--- src/rtl/registro_botones_rep.sv ---
// N-channel button register with load/shift modes,
// press pulses, hold-to-repeat and sticky event flags.
module registro_botones_rep #(
  parameter int N             = 2,
  parameter int HOLD_CYCLES   = 16,
  parameter int REPEAT_CYCLES = 4
) (
  input  logic         clk,
  input  logic         reset,
  input  logic [1:0]   mode,
  input  logic [N-1:0] d_in,
  input  logic         sin_msb,
  input  logic         sin_lsb,
  input  logic         rep_en,
  input  logic [N-1:0] ack,
  output logic [N-1:0] q,
  output logic [N-1:0] pulse,
  output logic [N-1:0] pending
);

  localparam int MAXC = (HOLD_CYCLES > REPEAT_CYCLES) ?
                        HOLD_CYCLES : REPEAT_CYCLES;
  localparam int CW = $clog2(MAXC + 1);

  localparam logic [CW-1:0] HOLD_C = CW'(HOLD_CYCLES);
  localparam logic [CW-1:0] REP_C  = CW'(REPEAT_CYCLES);
  localparam logic [CW-1:0] ONE_C  = CW'(1);

  localparam logic [1:0] S_IDLE   = 2'd0;
  localparam logic [1:0] S_DELAY  = 2'd1;
  localparam logic [1:0] S_REPEAT = 2'd2;

  localparam logic [1:0] M_HOLD = 2'b00;
  localparam logic [1:0] M_LOAD = 2'b01;
  localparam logic [1:0] M_SHR  = 2'b10;
  localparam logic [1:0] M_SHL  = 2'b11;

  logic [N-1:0]  q_q, q_d;
  logic [N-1:0]  pulse_q, pulse_d;
  logic [N-1:0]  pending_q, pending_d;
  logic [1:0]    st_q  [N];
  logic [1:0]    st_d  [N];
  logic [CW-1:0] cnt_q [N];
  logic [CW-1:0] cnt_d [N];

  // Register next value selected by the operating mode.
  always_comb begin
    q_d = q_q;
    case (mode)
      M_HOLD:  q_d = q_q;
      M_LOAD:  q_d = d_in;
      M_SHR:   q_d = {sin_msb, q_q[N-1:1]};
      M_SHL:   q_d = {q_q[N-2:0], sin_lsb};
      default: q_d = q_q;
    endcase
  end

  // Per-channel press/hold/repeat FSM on the registered state.
  always_comb begin
    for (int i = 0; i < N; i++) begin
      st_d[i]    = st_q[i];
      cnt_d[i]   = cnt_q[i];
      pulse_d[i] = 1'b0;
      if (!q_q[i]) begin
        st_d[i]  = S_IDLE;
        cnt_d[i] = '0;
      end else begin
        case (st_q[i])
          S_IDLE: begin
            pulse_d[i] = 1'b1;
            st_d[i]    = S_DELAY;
            cnt_d[i]   = ONE_C;
          end
          S_DELAY: begin
            if (cnt_q[i] == HOLD_C) begin
              if (rep_en) begin
                pulse_d[i] = 1'b1;
                st_d[i]    = S_REPEAT;
                cnt_d[i]   = ONE_C;
              end
            end else begin
              cnt_d[i] = cnt_q[i] + ONE_C;
            end
          end
          S_REPEAT: begin
            if (cnt_q[i] == REP_C) begin
              pulse_d[i] = rep_en;
              cnt_d[i]   = ONE_C;
            end else begin
              cnt_d[i] = cnt_q[i] + ONE_C;
            end
          end
          default: begin
            st_d[i]  = S_IDLE;
            cnt_d[i] = '0;
          end
        endcase
      end
    end
  end

  // Sticky flags: a new pulse wins over a same-cycle ack.
  always_comb begin
    pending_d = (pending_q & ~ack) | pulse_q;
  end

  // State registers with asynchronous active-high reset.
  always_ff @(posedge clk or posedge reset) begin
    if (reset) begin
      q_q       <= '0;
      pulse_q   <= '0;
      pending_q <= '0;
      for (int i = 0; i < N; i++) begin
        st_q[i]  <= S_IDLE;
        cnt_q[i] <= '0;
      end
    end else begin
      q_q       <= q_d;
      pulse_q   <= pulse_d;
      pending_q <= pending_d;
      for (int i = 0; i < N; i++) begin
        st_q[i]  <= st_d[i];
        cnt_q[i] <= cnt_d[i];
      end
    end
  end

  assign q       = q_q;
  assign pulse   = pulse_q;
  assign pending = pending_q;

endmodule

--- config.mk ---
export PLATFORM = asap7
export DESIGN_NAME = registro_botones_rep
export DESIGN_NICKNAME = d
export VERILOG_FILES = /design/src/rtl/registro_botones_rep.sv
export SDC_FILE = /design/constraint.sdc
export NUM_CORES = 1
export LEC_CHECK = 0
export ABC_AREA = 1
export BUFFER_PORTS_ARGS = -buffer_cell BUFx2_ASAP7_75t_R
export CORE_MARGIN = 1
export CORE_UTILIZATION = 45
export CORNER = TC
export CTS_CLUSTER_SIZE = 14
export DETAILED_ROUTE_END_ITERATION = 6
export GPL_ROUTABILITY_DRIVEN = 0
export HOLD_SLACK_MARGIN = 6.0
export PLACE_DENSITY_LB_ADDON = 0.05
export SETUP_SLACK_MARGIN = 50.0
export SKIP_LAST_GASP = 1
export SLEW_MARGIN = 30
export SYNTH_ARGS = -nofsm -noshare
export SYNTH_HDL_FRONTEND = slang
export SYNTH_SLANG_ARGS = --single-unit
--- constraint.sdc ---
# times in ps, capacitances in fF
create_clock -name clk -period 230 [get_ports clk]
set_input_delay 34.5 -clock clk [delete_from_list [all_inputs] [get_ports clk]]
set_output_delay 34.5 -clock clk [all_outputs]
set_load 1 [all_outputs]
## Word level (Yosys, flattened, before mapping)

Cells that the tools add are included.

| storage, ports and cells | value |
|---|---|
| register bits | 20 |
| output and inout port bits | 6 |
| logic and storage cells | 62 |

| operators by class | value |
|---|---|
| add/subtract/negate cells | 2 |
| equality and inequality tests | 19 |
| mux-type cells | 26 |
| bitwise logic cells | 3 |
| reductions and logical operators | 5 |

Operators by type and width:

| operator | number |
|---|---|
| $mux W5 | 7 |
| $pmux W5 S3 | 2 |
| $pmux W2 S3 | 3 |
| $ne A3 B3 Y1 const B | 4 |
| $add A5 B1 Y5 const B | 2 |
| $eq A5 B3 Y1 const B | 2 |
| $eq A5 B5 Y1 const B | 2 |
| $mux W2 | 5 |
| $eq A2 B2 Y1 const B | 4 |
| $ne A4 B4 Y1 const B | 2 |
| $mux W1 | 7 |
| $eq A2 B1 Y1 const B | 3 |
| $logic_not A2 Y1 | 3 |
| $pmux W1 S3 | 2 |
| $reduce_and A3 Y1 | 2 |
| $ne A2 B2 Y1 const B | 2 |
| $and A2 B2 Y2 | 1 |
| $not A2 Y2 | 1 |
| $or A2 B2 Y2 | 1 |

## Depth between registers and ports, before layout

Gate-level depths: netlist of the first run.

| logic depth | value |
|---|---|
| depth in word-level cells | 4 |
| depth in mapped cells | 7 |
| depth with buffers taken out | 6 |

## Least setup slack after synthesis of the first run

OpenSTA, ideal clock, no wires.

| path | value |
|---|---|
| kind | reg2reg |
| from | register cnt_q[1] (netlist name) |
| to | register cnt_q[0] (netlist name) |
| library setup time | 18.9 ps |
| data arrival time | 186.6 ps |
| required time | 211.1 ps |
| setup slack | 24.5 ps |
| cell stages (with the launch flop) | 5 |
| path buffers | 0 |
| cell sequence | DFFASRHQNx1 -> NAND3x1 -> NOR2x1 -> NAND2x2 -> AND3x4 |

| on the way | value |
|---|---|
| word-level cells in the longest chain between the ends | 4 |
| elaborated cells between the ends (all ways) | 7 |

RTL lines:

| element | line | source |
|---|---|---|
| start, declared | 43 | `logic [CW-1:0] cnt_q [N];` |
| start signal, assigned by index | 123 | `cnt_q[i] <= cnt_d[i];` |
| $eq A5 B3 Y1 or $eq A5 B5 Y1 (tied branches) | 86, 75 |  |
| $mux W5 (on tied branches) | 86, 75 |  |
| $pmux W5 S3 | 68 | `case (st_q[i])` |
| $mux W5 | 64 | `if (!q_q[i]) begin` |

Several ways; a longest one is shown, not always the timed one.
A chain may end at the register's enable or synchronous reset.

## Final worst setup path of the first run

| path | value |
|---|---|
| from | register cnt_q[1] (netlist name) |
| to | register cnt_q[3] (netlist name) |

| on the way | value |
|---|---|
| word-level cells in the longest chain between the ends | 4 |
| elaborated cells between the ends (all ways) | 8 |

RTL lines:

| element | line |
|---|---|
| $add A5 B1 Y5, or another cell as far along | 82, 90 |
| $mux W5 (on tied branches) | 86, 75 |
| $pmux W5 S3 | 68 |
| $mux W5 | 64 |

Several ways; a longest one is shown, not always the timed one.

==> metrics.yaml, run 1 <==
grt:
  use_m3_pct: 12.42
  grt-ovfl-total: 0
  grt_pass1_vias: 1452
  grt_max_degree: 21
  use_m2_pct: 13.69
  grt_first_pass_wirelength_um: 612
  busiest_layer: "M2"
  grt.total_usage_pct: 6.131
  grt.m4_usage_pct: 2.076
cells_and_area:
  fillCellCount: 233
  num_antenna_cells: 0
  syn_to_final_growth_pct: 35.82
  drive_above_1_share_pct: 44.44
  final_common_cell: "BUFx3"
  final_nets: 238
  final_cell_mix: "BUFx3 (36), DFFASRHQNx1 (20), TIEHIx1 (20)"
  fin_util_pct: 64.83
power:
  seqPwrFrac_pct: 31.4
  power.leakage_nw: 22.14
  p_sw_mw: 0.1714
  comb_power_share_pct: 57.9
  peakVddDrop_mv: 3.265
  clkPwrFrac_pct: 10.6
  p_int_mw: 0.2407
  powerDensity_mw_per_mm2: 14540
  p_sw_share_pct: 41.59
drt:
  drc: 0
  drt_iter0_markers: 29
  vias_per_cell: 5.414
  wl_per_cell_um: 1.366
  vias: 1478
  first_pass_iters: 3
  final_antenna_net_count: 0
  routed_wl_um: 373
worst_setup_path:
  crit_fanout: 3
  critical_path.cell_chain: "BUFx3 -> NAND2x2 -> NOR2x2 -> AOI21x1 -> OAI21x1 -> NOR2x1"
  cp_slowest_cell: "DFFASRHQNx1"
  required_ps: 263
  startpoint_type: "register"
  cpPeakStageDelay_ps: 76
  rr_worst_depth: 6
  arrival_ps: 240
  end_kind: "register"
  worstSetupPathType: "reg2reg"
floorplan:
  floorplan.rows: 24
  core_area_um2: 43.74
  start_util_pct: 47.73
  die_area_um2: 77.63
  die_h_um: 8.811
  die_width_um: 8.811
  io_pins: 17
logic_synthesis:
  synth_xor_area_share_pct: 4.609
  yosysUniqueCellTypes: 26
  ys_seq_area_share_pct: 36.31
  synthAdderAreaFrac_pct: 0
  synth-simple-area-share_pct: 30.10
  synth_area_leaders: "DFFASRHQNx1 (36%), NOR2x1 (8.8%), AOI21x1 (6.7%), OAI21x1 (5.6%), NAND2x1 (4.6%)"
  syn_inst: 148
  syn_area_um2: 20.88
  synth_compound_gate_area_share_pct: 19.06
  yosys.area.top_type: "DFFASRHQNx1"
  avgSynthCellArea_um2: 0.1411
  synth_top_area_share_pct: 36.31
  ys_ff_latch: 20
  synth_comb_area_leader: "simple AND/OR/NAND/NOR gates"
  yosysWarnings: 1
flow_run:
  cap_violations: 0
placement:
  io_buffers: 16
  place_hpwl_um: 271.5
clock_network:
  htreeDepth: 1
  worstSkewPairLatency_ps: 46
  cts_sinks: 20
  tritoncts: "built"
  clk_path_buf_depth: 2
  clkTransAtPathRegs_ps: 35
  cts_buffers: 3
  cts_root_buf: "BUFx2"
timing:
  skew_ps: 4.514
  whs_ps: 14.42
  slew_headroom_pct: 45.06
  final-max-slew-violation-count: 0
  tightestPinTransition_ps: 175.8
  setup-tns-final_ps: 0
  timing.final.crit_share_pct: 89.90
  fmax_mhz: 4836
  fin_crit_ps: 206.8
  setup_viol: 0
  rsz0062_at_grt: "true"
  hold_viol: 0
run_status:
  outcome: "complete, no violations"
hold_path:
  worstHoldPathCells: 4
  hold_path_class: "in2reg"
-- Yosys cell counts --
| library cell | count |
|---|---|
| NAND2x2 | 5 |
| OA21x2 | 3 |
| XOR2x2 | 6 |
| TIEHIx1 | 1 |
| AND3x4 | 1 |
| AND4x2 | 1 |
| NAND3x1 | 4 |
| NOR2x1 | 21 |
| AO31x2 | 2 |
| INVx4 | 1 |
| OAI21x1 | 10 |
| DFFASRHQNx1 | 20 |
| AOI211x1 | 2 |
| AND3x1 | 3 |
| BUFx6f | 4 |
| NOR2x2 | 2 |
| NOR3x1 | 5 |
| AOI21x1 | 12 |
| INVx1 | 19 |
| INVx2 | 7 |
| OR3x1 | 3 |
| AO21x1 | 1 |
| AND2x2 | 2 |
| NAND2x1 | 11 |
| AOI221x1 | 1 |
| INVx6 | 1 |
-- flip-flops by register name (all words and copies together) (netlist names) --
signal	flops
cnt_q	10
st_q	4
pending	2
pulse	2
q	2
-- final timing paths --
kind / start / to / slack, ps
max: cnt_q[1] / cnt_q[3] / 23
min: sin_lsb / q[0] / 14
max reg2reg: cnt_q[1] / cnt_q[3] / 23
min reg2reg: pulse[0] / pending[0] / 67
max in group asynchronous: reset / st_q[0] / 173
min in group asynchronous: reset / cnt_q[4] / 28
-- power groups by stage --
stage / combinational, mW / clock [mW] / sequential (mW)
final: 0.239 / 0.0439 / 0.129
after global routing: 0.250 / 0.0484 / 0.131
after CTS: 0.222 / 0.0452 / 0.129
after detailed placement: 0.152 / 0 / 0.145
after global placement: 0.150 / 0 / 0.145
after floorplan: 0.141 / 0 / 0.136
-- stage by stage --
| step | setup slack [ps] | cells | power (mW) | cell area (µm²) |
|---|---|---|---|---|
| after CTS | 26.67 | 265 | 0.3964 | 27.57 |
| final | 23.23 | 273 | 0.4122 | 28.36 |
| after detailed placement | 11.50 | 231 | 0.2970 | 24.13 |
| after global placement | 13.80 | 231 | 0.2950 | 24.13 |
| after global routing | 16.04 | 273 | 0.4296 | 28.36 |
| after floorplan | 31.15 | 167 | 0.2766 | 21.80 |
-- critical path: cells and delay by family, from the launching register on --
family          cells  cell delay, ps
flops               1              76
simple gates        3              47
compound gates      2              40
buf+inv             1              29
-- layout make-up --
type	count	area, µm²	share of cell area [%]
clock buffers	3	0.2187	0.7712
inverters	28	1.487	5.244
multi-input cells	95	11.46	40.41
flip-flops and latches	20	7.582	26.74
well taps	48	1.400	4.936
tie cells	20	0.8748	3.085
repair buffers	59	5.336	18.82
-- cell families (layout without fill, tap and decap cells) --
kind of cell | count (synthesis) | count (layout)
other | 1 | 20
flip-flops | 20 | 20
AO/OA/AOI/OAI | 31 | 31
buffers and inverters | 32 | 90
XOR/XNOR | 6 | 6
AND/OR/NAND/NOR | 58 | 58
-- what timing repair did --
item                                    in CTS  in global routing
gates cloned                                 0                  0
hold buffers                                 5                  1
endpoints found under the setup margin      22                 22
setup buffers                               26                  7
resized for setup                            8                  4
pin swaps                                   10                  9
endpoints found under the hold margin        3                  2
-- layer usage --
metal  part of all wire, %  routed length, µm
M4                     8.6                 32
M7                       0                  0
M2                      39                145
M5                     1.6                  6
M3                      51                189
M6                       0                  0
Note: power is estimated with default switching activity, not from simulation.
==> inputs of run 2 (changes only) <==
ABC_AREA = default   (was 1)
==> metrics.yaml, run 2 <==
worst_setup_path:
  reg2reg_from: "cnt_q[2]"
  crit_end: "pulse[1]"
  cp-startpoint: "cnt_q[2]"
  end_kind: "register"
  r2r_slack_ps: 23
  arrival_ps: 239
  startpoint_type: "register"
  r2r_end: "pulse[1]"
  cp_slowest_cell: "DFFASRHQNx1"
  rr_worst_depth: 4
  worstSetupPathType: "reg2reg"
  cpPeakStageDelay_ps: 79
  crit_fanout: 4
  required_ps: 262
  critical_path.cell_chain: "INVx1 -> AND5x1 -> AO32x1 -> OA21x2"
cells_and_area:
  reg_top3: "cnt_q x10, st_q x4"
  stdcell_area_um2: 23.81
  final_nets: 201
  final_common_cell: "BUFx3"
  drive_above_1_share_pct: 47.62
  fin_util_pct: 66.87
  num_antenna_cells: 0
  syn_to_final_growth_pct: 44.00
  top_register: "cnt_q"
  largest_reg_flops: 10
  final_cell_mix: "BUFx3 (36), DFFASRHQNx1 (20), TIEHIx1 (20)"
  final_cells: 233
timing:
  slew_headroom_pct: 48.02
  setup-tns-final_ps: 0
  tightestPinTransition_ps: 166.3
  fin_crit_ps: 206.6
  fmax_mhz: 4840
  rsz0062_at_grt: "true"
  hold_viol: 0
  timing.final.crit_share_pct: 89.83
  setup_viol: 0
  skew_ps: 3.654
  whs_ps: 19.72
  final-max-slew-violation-count: 0
placement:
  place_hpwl_um: 220.2
  dp_cells: 193
  place_area_um2: 20.00
  io_buffers: 16
logic_synthesis:
  yosysMostFrequentCell: "DFFASRHQNx1"
  avgSynthCellArea_um2: 0.1450
  yosysWarnings: 1
  synth_area_leaders: "DFFASRHQNx1 (46%), NAND2x1 (5.3%), AND3x1 (4.2%), INVx1 (3.7%), AND5x2 (3.5%)"
  yosys.area.top_type: "DFFASRHQNx1"
  ys_dominant_reg_cell: "DFFASRHQNx1"
  syn_area_um2: 16.53
  yosysUniqueCellTypes: 28
  async_flop_share_pct: 100.0
  ys_ff_latch: 20
  ys_seq_area_share_pct: 45.86
  synth_common_cells: "DFFASRHQNx1 (20), INVx1 (14), NAND2x1 (10)"
  synth_top_area_share_pct: 45.86
  syn_inst: 114
drt:
  wl_per_cell_um: 1.391
  drt_iter0_markers: 7
  final_antenna_net_count: 0
  routed_wl_um: 324
  drc: 0
  vias: 1292
  vias_per_cell: 5.545
  first_pass_iters: 2
grt:
  grt_first_pass_wirelength_um: 522
  grt_pass1_vias: 1191
  grt.total_usage_pct: 6.313
  grt-ovfl-total: 0
  grt_max_degree: 21
clock_network:
  cts_sinks: 20
  tritoncts: "built"
  clk_path_buf_depth: 2
  cts_root_buf: "BUFx2"
  worstSkewPairLatency_ps: 47
  clkTransAtPathRegs_ps: 36
  cts_buffers: 3
  htreeDepth: 1
power:
  power.leakage_nw: 18.58
  powerDensity_mw_per_mm2: 9083
  peakVddDrop_mv: 3.136
floorplan:
  die_area_um2: 64.98
  core_area_um2: 35.60
  floorplan.rows: 22
  die_width_um: 8.061
  start_util_pct: 46.44
  io_pins: 17
  die_h_um: 8.061
hold_path:
  hold_path_class: "in2reg"
flow_run:
  cap_violations: 0
run_status:
  outcome: "complete, no violations"
run 2: cell count changes after synthesis, moves of 4 or more:
cell     previous run  this run
NOR3x1              5         1
OR2x2               0         4
AOI21x1            12         0
OAI21x1            10         3
AND3x1              3         8
BUFx6f              4         0
INVx2               7         3
NAND2x2             5         0
INVx1              19        14
NAND3x1             4         0
NOR2x1             21         4
run 2: worst max-delay path, delay by kind of cell, from the launching register on:
| kind | cells | cell delay (ps) |
|---|---|---|
| flip-flops | 1 | 79 |
| AO/OA/AOI/OAI | 2 | 48 |
| AND/OR/NAND/NOR | 1 | 45 |
| buffers and inverters | 1 | 20 |
run 2: area by class of cell:
type	instances	area, µm²
fill	206	11.80
multi-input combinational	72	8.136
sequential	20	7.582
timing repair buffer	54	4.680
tap	44	1.283
inverter	19	0.9623
tie	20	0.8748
clock buffer	3	0.2187
clock inverter	1	0.07290
run 2: logic make-up after synthesis:
family                   after synthesis  synth area share, %
XOR/XNOR                               5                5.026
buffers and inverters                 21                6.790
AO/OA/AOI/OAI                         18                11.82
AND/OR/NAND/NOR                       47                28.66
adder cells (fa/ha/maj)                2                1.587
flip-flops                            20                45.86
other                                  1               0.2646
run 2: power breakdown:
part | total (mW) | switching [mW] | internal, mW
logic | 0.0778 | 0.0328 | 0.0449
clock network | 0.0483 | 0.0329 | 0.0154
registers | 0.0902 | 0.00941 | 0.0808
total | 0.216 | 0.0751 | 0.141
run 2: repair_timing:
item                                    CTS  global route
pin swaps                                 9            10
hold buffers                              5             0
resized for setup                         6             4
hold endpoints to repair                  3             0
endpoints found under the setup margin   20            23
setup buffers                            23             8
run 2: how the worst min path moves through the flow:
stage / from / to / slack (ps) / cells after the start
floorplan: ack[0] / pending[0] / 31 / 1
global route: sin_lsb / q[0] / 16 / 3
global placement: ack[0] / pending[0] / 48 / 2
finish: sin_lsb / q[0] / 20 / 3
CTS: sin_lsb / q[0] / 17 / 3
detailed placement: ack[1] / pending[1] / 48 / 2
run 2: through the flow:
| step | setup slack, ps | total power [mW] |
|---|---|---|
| floorplan | 32.50 | 0.1305 |
| global placement | 26.48 | 0.1427 |
| detailed placement | 22.46 | 0.1436 |
| CTS | 24.34 | 0.2123 |
| global route | 18.80 | 0.2243 |
| finish | 23.40 | 0.2163 |
run 2: layer usage:
layer | global-route usage (%) | wire (µm) | vias up
M7 | 0 | 0 | -
M6 | 0 | 0 | 0
M4 | 2.077 | 26 | 8
M3 | 13.84 | 177 | 55
M2 | 12.50 | 112 | 719
M5 | 2.247 | 7 | 0
M1 | - | - | 510
==> inputs of run 3 (changes only) <==
PLACE_DENSITY = 0.66   (was default)
PLACE_DENSITY_LB_ADDON = default   (was 0.05)
==> metrics.yaml, run 3 (same netlist as run 2, synthesis figures left out) <==
run_status:
  outcome: "complete, no violations"
grt:
  grt_pass1_vias: 1186
  use_m2_pct: 12.47
  busiest_layer: "M2"
  grt.total_usage_pct: 5.760
  grt_first_pass_wirelength_um: 486
  grt-ovfl-total: 0
  grt.m4_usage_pct: 1.636
  use_m3_pct: 11.80
  grt_max_degree: 21
timing:
  setup-tns-final_ps: 0
  skew_ps: 4.298
  whs_ps: 21.06
  final-max-slew-violation-count: 0
  tightestPinTransition_ps: 171.5
  setup_viol: 0
  fin_crit_ps: 206.1
  rsz0062_at_grt: "true"
  fmax_mhz: 4853
  slew_headroom_pct: 46.41
  hold_viol: 0
  timing.final.crit_share_pct: 89.59
cells_and_area:
  final_common_cell: "BUFx3"
  syn_to_final_growth_pct: 45.85
  stdcell_area_um2: 24.12
  largest_reg_flops: 10
  final_cells: 236
  final_cell_mix: "BUFx3 (39), DFFASRHQNx1 (20), TIEHIx1 (20)"
  top_register: "cnt_q"
  fin_util_pct: 67.73
  final_nets: 204
  num_antenna_cells: 0
  drive_above_1_share_pct: 47.92
  reg_top3: "cnt_q x10, st_q x4"
clock_network:
  cts_buffers: 3
  cts_root_buf: "BUFx2"
  tritoncts: "built"
  cts_sinks: 20
  clk_path_buf_depth: 2
  clkTransAtPathRegs_ps: 35
  worstSkewPairLatency_ps: 47
  htreeDepth: 1
placement:
  dp_cells: 195
  place_area_um2: 20.18
  place_hpwl_um: 211.4
  io_buffers: 16
drt:
  wl_per_cell_um: 1.297
  routed_wl_um: 306
  final_antenna_net_count: 0
  drt_iter0_markers: 32
  first_pass_iters: 2
  vias: 1302
  drc: 0
  vias_per_cell: 5.517
worst_setup_path:
  cp_slowest_cell: "DFFASRHQNx1"
  arrival_ps: 241
  critical_path.cell_chain: "INVx2 -> AND5x2 -> AND4x1 -> AO21x2"
  worstSetupPathType: "reg2reg"
  crit_fanout: 4
  startpoint_type: "register"
  end_kind: "register"
  cp_top_family: "simple AND/OR/NAND/NOR gates"
  required_ps: 265
  cpPeakStageDelay_ps: 73
  crit_buf_inv: 1
floorplan:
  die_area_um2: 64.98
  die_h_um: 8.061
  core_area_um2: 35.60
  start_util_pct: 46.44
  io_pins: 17
  die_width_um: 8.061
  floorplan.rows: 22
hold_path:
  hold_path_class: "in2reg"
power:
  powerDensity_mw_per_mm2: 9381
  power.leakage_nw: 19.34
  peakVddDrop_mv: 3.128
flow_run:
  cap_violations: 0
-- run 3: where the power goes --
part | internal [mW] | switching, mW | leakage [nW] | total, mW
sequential | 0.0808 | 0.00935 | 3.16 | 0.0902
clock | 0.0280 | 0.0319 | 0.443 | 0.0599
combinational | 0.0441 | 0.0320 | 15.7 | 0.0761
-- run 3: layout make-up --
type                            count  area [µm²]
Clock buffer                        4      0.3937
Fill cell                         170       11.49
Inverter                           19      0.9623
Multi-Input combinational cell     72       8.077
Sequential cell                    20       7.582
Tap cell                           44       1.283
Tie cell                           20      0.8748
Timing Repair Buffer               57       4.943
-- run 3: metal layers --
layer  wire [µm]  share of wire (%)
M6             0                  0
M3           157                 51
M7             0                  0
M5             7                2.3
M2           121                 40
M4            20                6.5
-- run 3: worst min-delay path, cell delays in order --
cell and delay, ps:
BUFx2 13, BUFx2 16, BUFx2 17, OAI21x1 9
-- run 3: what timing repair did --
item,4_1_cts,5_1_grt
endpoints found under the setup margin,23,24
hold buffers,5,0
gates resized for setup,9,1
setup buffers,21,11
hold endpoints to repair,4,0
pin swaps,17,11
-- run 3: path summary, 6_finish.rpt --
kind | depth (start not counted) | startpoint | slack, ps | to
max | 4 | cnt_q[9] | 24 | cnt_q[9]
min | 4 | ack[1] | 21 | pending[1]
max reg2reg | 4 | cnt_q[9] | 24 | cnt_q[9]
min in group asynchronous | 2 | reset | 24 | pending[0]
min reg2reg | 1 | pulse[0] | 54 | pending[0]
max in group asynchronous | 2 | reset | 175 | cnt_q[6]
-- run 3: per-stage QoR --
step           setup slack [ps]  power [mW]
2_1_floorplan             32.50      0.1305
3_3_place_gp              23.88      0.1441
4_1_cts                   26.51      0.2203
3_5_place_dp              23.41      0.1450
6_report                  23.95      0.2262
5_1_grt                   20.87      0.2338
